==> src/rtl/fb_blitter.sv <==
// fb_blitter: rectangle copy from source RAM into a framebuffer with clipping and colour keying.
module fb_blitter #(
  parameter int FB_W = 240,
  parameter int FB_H = 160
) (
  input  logic        i_clk,
  input  logic        i_rst,
  input  logic        i_cmd_valid,
  output logic        o_cmd_ready,
  input  logic [8:0]  i_cmd_dst_x,
  input  logic [8:0]  i_cmd_dst_y,
  input  logic [8:0]  i_cmd_w,
  input  logic [8:0]  i_cmd_h,
  input  logic [18:0] i_cmd_src_base,
  input  logic [9:0]  i_cmd_src_stride,
  input  logic        i_cmd_key_en,
  input  logic [23:0] i_cmd_key,
  output logic [18:0] o_src_addr,
  input  logic [23:0] i_src_data,
  input  logic        i_wr_allow,
  output logic [15:0] o_fb_addr,
  output logic [23:0] o_fb_data,
  output logic        o_fb_we,
  output logic        o_busy,
  output logic        o_done
);
  localparam logic [9:0] W10 = 10'(FB_W);
  localparam logic [9:0] H10 = 10'(FB_H);
  typedef enum logic [1:0] {S_IDLE, S_PRIME, S_RUN} state_t;
  state_t      r_state, w_state_nxt;
  logic [8:0]  r_dx, r_dy, r_w, r_h, r_col, r_row;
  logic [9:0]  r_stride;
  logic        r_key_en, r_fb_we, r_done;
  logic [23:0] r_key, r_fb_data;
  logic [18:0] r_ptr, r_row_base;
  logic [15:0] r_fb_addr;
  logic        w_accept, w_consume, w_eol, w_last, w_empty, w_fin, w_wr;
  logic [9:0]  w_x, w_y;
  logic [18:0] w_row_next, w_ptr_next;
  logic [31:0] w_lin;
  always_comb begin
    w_accept    = i_cmd_valid && r_state == S_IDLE;
    w_consume   = r_state == S_RUN && i_wr_allow;
    w_empty     = r_w == 9'd0 || r_h == 9'd0;
    w_eol       = r_col == r_w - 9'd1;
    w_last      = w_eol && r_row == r_h - 9'd1;
    w_row_next  = r_row_base + 19'(r_stride);
    w_ptr_next  = w_eol ? w_row_next : r_ptr + 19'd1;
    // Hold the current pixel's address while stalled so its data is re-presented next cycle.
    o_src_addr  = w_consume ? w_ptr_next : r_ptr;
    w_x         = {1'b0, r_dx} + {1'b0, r_col};
    w_y         = {1'b0, r_dy} + {1'b0, r_row};
    w_lin       = 32'(w_y) * 32'(FB_W) + 32'(w_x);
    w_wr        = w_consume && w_x < W10 && w_y < H10 && !(r_key_en && i_src_data == r_key);
    w_fin       = (r_state == S_PRIME && w_empty) || (w_consume && w_last);
    w_state_nxt = r_state == S_IDLE  ? (w_accept ? S_PRIME : S_IDLE) :
                  r_state == S_PRIME ? (w_empty ? S_IDLE : S_RUN) :
                  (w_consume && w_last) ? S_IDLE : S_RUN;
  end
  always_ff @(posedge i_clk) begin
    if (i_rst) begin
      r_state   <= S_IDLE;
      r_done    <= 1'b0;
      r_fb_we   <= 1'b0;
      r_fb_addr <= '0;
      r_fb_data <= '0;
      r_ptr     <= '0;
    end else begin
      r_state <= w_state_nxt;
      r_done  <= w_fin;
      r_fb_we <= w_wr;
      if (w_wr) begin
        r_fb_addr <= w_lin[15:0];
        r_fb_data <= i_src_data;
      end
      if (w_accept) begin
        r_dx       <= i_cmd_dst_x;
        r_dy       <= i_cmd_dst_y;
        r_w        <= i_cmd_w;
        r_h        <= i_cmd_h;
        r_stride   <= i_cmd_src_stride;
        r_key_en   <= i_cmd_key_en;
        r_key      <= i_cmd_key;
        r_ptr      <= i_cmd_src_base;
        r_row_base <= i_cmd_src_base;
        r_col      <= '0;
        r_row      <= '0;
      end
      if (w_consume) begin
        r_col <= w_eol ? 9'd0 : r_col + 9'd1;
        r_row <= w_eol ? r_row + 9'd1 : r_row;
        r_ptr <= w_ptr_next;
        if (w_eol) r_row_base <= w_row_next;
      end
    end
  end
  assign o_cmd_ready = r_state == S_IDLE;
  assign o_busy      = r_state != S_IDLE;
  assign o_done      = r_done;
  assign o_fb_we     = r_fb_we;
  assign o_fb_addr   = r_fb_addr;
  assign o_fb_data   = r_fb_data;
endmodule

==> config.mk <==
export PLATFORM = asap7
export DESIGN_NAME = fb_blitter
export DESIGN_NICKNAME = d
export VERILOG_FILES = /design/src/rtl/fb_blitter.sv
export SDC_FILE = /design/constraint.sdc
export NUM_CORES = 1
export LEC_CHECK = 0
export BUFFER_PORTS_ARGS = -buffer_cell BUFx4_ASAP7_75t_R
export CAP_MARGIN = 20
export CORE_MARGIN = 1.2
export CORE_UTILIZATION = 30
export CORNER = BC
export CTS_CLUSTER_DIAMETER = 10
export DETAILED_ROUTE_END_ITERATION = 12
export GPL_TIMING_DRIVEN = 0
export PLACE_DENSITY_LB_ADDON = 0.2
export RECOVER_POWER = 100
export SYNTH_ARGS = -nofsm -noshare
export SYNTH_HDL_FRONTEND = slang
export SYNTH_SLANG_ARGS = --single-unit
==> constraint.sdc <==
# times in ps, capacitances in fF
create_clock -name i_clk -period 1330 [get_ports i_clk]
set_input_delay 266 -clock i_clk [delete_from_list [all_inputs] [get_ports i_clk]]
set_output_delay 266 -clock i_clk [all_outputs]
set_load 2 [all_outputs]
==> impl_metrics.toml, run 1 <==
[run_status]
status = "completed"

[floorplanning]
ioPinCount = 181
core-area_um2 = 518.1
die-area_um2 = 639.3
die_h_um = 25.28
rows = 84
die_width_um = 25.28
start_util = 0.3033

[global_route]
grt_max_degree = 17
use_m2 = 0.1862
grt_pass1_vias = 10950
use_m3 = 0.1507
grt.total_usage = 0.07885
gr-total-overflow = 0
m4_usage = 0.02222
gr-max-usage-layer = "M2"
grt_pass1_wl_um = 6217

[clocking]
numClockSinks = 171
cts_buffers = 17
root_buffer = "BUFx8"
path_clk_slew_ps = 10
cts.repair.resized = 0
htree_levels = 4
clk_path_buf_depth = 2
cts_setup_buffers = 0
cts_tree = "done"
clk_latency_ps = 64
postCtsHoldBufs = 0

[yosys]
synthFlopType = "DFFHQNx1"
yosysSeqAreaShare = 0.3174
yosysWarnings = 1
synthArstFlopShare = 0
ys_types = 45
syn_area_um2 = 157.1
synth_seq_cells = 171
syn_avg_cell_area_um2 = 0.1272
syn-num-nets = 1375
synthCells = 1235

[route]
firstDrtPassIters = 4
num_vias = 11680
routed_via_density = 7.238
detail_route.wl_per_cell_um = 2.587
drt_iter0_drc = 254
ant_nets = 0
drc = 0
wl_um = 4173

[cells_and_area]
regArea_um2 = 49.86
fin_nets = 1573
drive_gt1_frac = 0.4035
final_util = 0.3628
n_fill_cell = 2552
final_cells = 1613
multi_input_area_um2 = 94.38
antenna_cells = 0
area_growth_pct = 19.62

[pwr]
power_density_nw_per_um2 = 8199
leakage_nw = 126.3
ir_worst_vdd_mv = 4.020

[worst_setup_path]
critPathMaxFanout = 5
cp.required_ps = 1064
cp_top_family = "simple AND/OR/NAND/NOR gates"
crit_chain = "OR2x2 -> MAJx2 -> MAJx2 -> MAJx2 -> MAJx2 -> MAJx2 -> MAJx2 -> MAJx2 -> OAI21x1 -> FAx1 -> OR3x1 -> OR3x1 -> OR3x1 -> OR2x2 -> OR3x1 -> AND3x1 -> AO21x1 -> AO21x2 -> BUFx4"
cp-start-kind = "flop"
worst-setup-path-type = "flop to output pin"
r2r_cells = 24
path_common_cell = "MAJx2"
worst_setup_path_end_kind = "output pin"
critical_path.slowest_cell = "DFFHQNx1"
cp_num_cells = 19
critPathMaxStageDelay_ps = 51
cp.arrival_ps = 552
worst-path-buf-inv = 1

[timing]
relSlewSlack = 0.6628
layout_setup_ws_ps = 512.3
totalNegativeSetupSlack_ps = 0
rsz0062_at_grt = "false"
setup_viol = 0
fmax_mhz = 1223
drv_slew = 0
hold_viol = 0
skew_ps = 7.282
min_period_ps = 817.7
period_share = 0.6148
worst_slew_pin_slew_ps = 107.9

[run]
max_cap_viol_count = 0

[place]
dp_cells = 1582
dp_slack_ps = 578.8
port_buffers = 179
gp_congestion = 0.5502
dp_hpwl_um = 3280

[min_path]
hold-path-cell-count = 1
min_path_type = "flop to flop"
-- flip-flops by register name, summed over array words and instances (netlist names), 10 cells and up --
register    flops
o_fb_data      24
r_key          24
o_fb_addr      16
r_row_base     19
r_stride       10
r_ptr          19
-- where the power goes --
group	switching [mW]	internal (mW)
combinational	0.486	0.534
sequential	0.0338	0.244
clock	0.0892	0.154
-- layout make-up --
cell class / count / area share
Sequential cell: 171 / 0.2653
Buffer: 81 / 0.03305
Timing Repair Buffer: 179 / 0.09721
Inverter: 147 / 0.03476
Tap cell: 168 / 0.02607
Multi-Input combinational cell: 836 / 0.5022
Clock buffer: 25 / 0.03763
Clock inverter: 6 / 0.003801
-- path summary, 6_finish.rpt --
path,slack [ps],end,from
max,512,o_src_addr[18],r_stride[0]$_DFFE_PP_
min,41,o_fb_addr[13]$_SDFFE_PP0P_,o_fb_addr[13]$_SDFFE_PP0P_
max reg2reg,709,o_fb_addr[15]$_SDFFE_PP0P_,r_row[1]$_SDFFCE_PN0P_
min reg2reg,41,o_fb_addr[13]$_SDFFE_PP0P_,o_fb_addr[13]$_SDFFE_PP0P_
-- metrics by stage --
step | hold slack (ps) | area (um2) | power (mW)
2_1_floorplan | 38.83 | 157.1 | 1.209
3_3_place_gp | 40.76 | 180.3 | 1.304
3_5_place_dp | 41.32 | 180.3 | 1.309
4_1_cts | 41.55 | 188.1 | 1.551
5_1_grt | 42.69 | 187.9 | 1.602
6_report | 41.47 | 187.9 | 1.541
-- synth_stat cells, types with 6 or more instances --
cell type / count / area (um2)
INVx1: 144 / 6.299
OA211x2: 50 / 5.832
DFFHQNx1: 171 / 49.86
NOR2x1: 101 / 8.835
AND2x2: 35 / 3.062
AOI21x1: 11 / 1.283
AOI211x1: 7 / 1.225
OA22x2: 6 / 0.8748
OAI21x1: 34 / 3.966
AND3x1: 24 / 2.100
XNOR2x2: 81 / 12.99
AO32x1: 45 / 5.249
AO21x1: 145 / 12.68
OR5x1: 7 / 0.8165
OR4x1: 10 / 1.021
XOR2x2: 31 / 4.972
MAJx2: 31 / 4.068
BUFx2: 69 / 5.030
FAx1: 22 / 4.491
OR2x2: 23 / 2.012
AO22x1: 11 / 1.443
OR3x1: 32 / 2.799
BUFx3: 6 / 0.5249
NAND2x1: 73 / 6.386
OA21x2: 17 / 1.735
-- cell usage in the layout (no fill, tap or decap), drive strengths merged, types with 6 or more instances in the layout --
cell and instances:
AO32 45, AND2 35, OA21 17, DFFHQN 171
OR3 32, XNOR2 84, AO22 11, AND3 24
BUF 285, OA211 50, OR4 10, INV 152
AOI21 11, AO21 147, MAJ 31, OA22 6
OR5 7, OR2 23, XOR2 31, NOR2 101
AOI211 7, NAND2 73, OAI21 34, FA 22
-- cells by family after synthesis --
kind of cell | after synthesis | synth area share
buffers and inverters | 228 | 0.08194
AOI/OAI and AO/OA | 356 | 0.2510
and+or+nand+nor | 312 | 0.1775
DFF | 171 | 0.3174
adders and majority gates | 53 | 0.05447
xor gates and xnor gates | 115 | 0.1177
-- per-layer routing --
| layer | wire, um | vias to the layer above |
|---|---|---|
| M1 | - | 4543 |
| M3 | 1937 | 514 |
| M5 | 158 | 2 |
| M4 | 279 | 122 |
| M2 | 1797 | 6494 |
| M6 | 0 | 0 |
| M7 | 0 | - |
No activity file was read; power rests on OpenSTA's default activity.
==> inputs of run 2 (changes only) <==
- clock period: 1330 -> 670 ps (I/O delays scaled with it)
==> run 2 against run 1 <==
Clock-buffer cell count unchanged. Sequential share of layout area decreased by 0.080 points. Global-route usage about the same. Largest power group unchanged. Core utilization increased by 0.12 points. Cell count increased by 0.56%. Wire length increased by 0.38%. Via count increased by 0.17%. Clock skew increased by 0.72 ps. Clock power increased by 99%. Sequential power increased by 98%.
==> impl_metrics.toml, run 2 (same netlist as run 1, synthesis figures left out) <==
[global_route]
gr-total-overflow = 0
use_m2 = 0.1867
gr-max-usage-layer = "M2"
m4_usage = 0.02222
grt.total_usage = 0.07898
grt_max_degree = 17
use_m3 = 0.1508
grt_pass1_vias = 10970
grt_pass1_wl_um = 6228

[floorplanning]
core-area_um2 = 518.1
ioPinCount = 181
die_h_um = 25.28
start_util = 0.3033
die_width_um = 25.28
rows = 84
die-area_um2 = 639.3

[timing]
layout_setup_ws_ps = 17.36
hold_viol = 0
skew_ps = 7.998
rsz0062_at_grt = "false"
drv_slew = 0
min_period_ps = 652.6
fmax_mhz = 1532
relSlewSlack = 0.6628
setup_viol = 0
totalNegativeSetupSlack_ps = 0
period_share = 0.9741
worst_slew_pin_slew_ps = 107.9
hold_ws_ps = 41.47

[route]
firstDrtPassIters = 4
drt_iter0_drc = 260
ant_nets = 0
routed_via_density = 7.210
detail_route.wl_per_cell_um = 2.583
num_vias = 11700
wl_um = 4189
drc = 0

[min_path]
min_from = "o_fb_addr[13]$_SDFFE_PP0P_"
min_path_type = "flop to flop"
hold-path-cell-count = 1
min_to = "o_fb_addr[13]$_SDFFE_PP0P_"

[cells_and_area]
area_growth_pct = 20.02
layout_commonest_cell = "BUFx4"
n_fill_cell = 2566
final_cell_mix = "179 x BUFx4, 170 x DFFHQNx1, 145 x AO21x1, 144 x INVx1, 101 x NOR2x1"
antenna_cells = 0
finalInstanceArea_um2 = 188.6
drive_gt1_frac = 0.4092
fin_nets = 1582

[worst_setup_path]
r2r-end = "o_fb_addr[15]$_SDFFE_PP0P_"
rr_startpoint = "r_row[1]$_SDFFCE_PN0P_"
crit_chain = "OR2x2 -> MAJx2 -> MAJx2 -> MAJx2 -> MAJx2 -> MAJx2 -> MAJx2 -> MAJx2 -> OAI21x1 -> FAx1 -> OR3x2 -> OR3x2 -> OR3x1 -> OR2x2 -> OR3x1 -> AND3x1 -> AO21x1 -> AO21x2 -> BUFx4"
cp-start-kind = "flop"
cp.arrival_ps = 519
r2r_cells = 24
cp.required_ps = 536
critPathMaxFanout = 5
worst_setup_path_end_kind = "output pin"
path_common_cell = "MAJx2"
critical_path.slowest_cell = "DFFHQNx2"
critPathMaxStageDelay_ps = 43
worst-setup-path-type = "flop to output pin"
r2r_slack_ps = 49

[clocking]
path_clk_slew_ps = 10
cts_buffers = 17
root_buffer = "BUFx8"
numClockSinks = 171
cts_tree = "done"
postCtsHoldBufs = 0
clk_path_buf_depth = 2
clk_latency_ps = 65
htree_levels = 4

[place]
port_buffers = 179
gp_congestion = 0.5502
dp_slack_ps = 48.75
dp_hpwl_um = 3280
place_area_um2 = 180.3

[run]
max_cap_viol_count = 0

[pwr]
leakage_nw = 127.0
ir_worst_vdd_mv = 7.980
power_density_nw_per_um2 = 16240

[run_status]
status = "completed"
-- run 2: cell types whose count changed in the layout (fill, tap and decap cells not counted) --
| cell | delta |
|---|---|
| BUFx2 | +6 |
| BUFx3 | +5 |
| BUFx6f | -2 |
| OR3x1 | -2 |
| OR3x2 | +2 |
| DFFHQNx1 | -1 |
| DFFHQNx2 | +1 |
-- run 2: worst max-delay path by stage --
stage,slack (ps),endpoint,cells after the start,from
floorplan,88,o_fb_addr[15]$_SDFFE_PP0P_,24,r_row[1]$_SDFFCE_PN0P_
CTS,8,o_src_addr[18],19,r_row_base[0]$_DFFE_PN_
detailed placement,49,o_fb_addr[15]$_SDFFE_PP0P_,24,r_row[1]$_SDFFCE_PN0P_
global route,0.2,o_src_addr[18],19,r_stride[0]$_DFFE_PP_
finish,17,o_src_addr[18],19,r_stride[0]$_DFFE_PP_
global placement,52,o_fb_addr[15]$_SDFFE_PP0P_,24,r_row[1]$_SDFFCE_PN0P_
-- run 2: layout make-up --
| type | count | area, um2 | area share |
|---|---|---|---|
| inverters | 147 | 6.532 | 0.03464 |
| clock inverters | 6 | 0.7144 | 0.003789 |
| plain buffers | 81 | 6.065 | 0.03217 |
| multi-input cells | 836 | 94.41 | 0.5007 |
| flip-flops and latches | 171 | 49.88 | 0.2645 |
| well taps | 168 | 4.899 | 0.02598 |
| clock buffers | 25 | 7.071 | 0.03750 |
| repair buffers | 188 | 19.00 | 0.1007 |
-- run 2: where the power goes --
group	switching, mW	internal (mW)	total [mW]
Sequential	0.0661	0.484	0.550
Clock	0.177	0.306	0.483
Combinational	0.967	1.06	2.03
Total	1.21	1.85	3.06
-- run 2: stage by stage --
stage / util / cells / power (mW)
after floorplan: - / 1235 / 2.400
after global placement: 0.3480 / 1582 / 2.588
after detailed placement: 0.3480 / 1582 / 2.599
after CTS: 0.3636 / 1616 / 3.083
after global routing: 0.3640 / 1622 / 3.184
final: 0.3640 / 1622 / 3.062
-- run 2: worst max-delay path, delay by kind of cell, from the launching register on --
family | cells | cell delay, ps
buf+inv | 1 | 19
flops | 1 | 43
simple gates | 7 | 168
compound gates | 3 | 49
fa+ha+maj | 8 | 173
-- run 2: repair_timing --
item,CTS,global route
pin swaps,1,5
resized for setup,2,1
setup endpoints to repair,2,1
gates cloned,0,0
setup buffers,3,6
-- run 2: metal layers --
layer,wire [um],vias up
M7,0,-
M6,0,0
M5,159,2
M4,278,113
M3,1942,528
M2,1808,6491
M1,-,4561
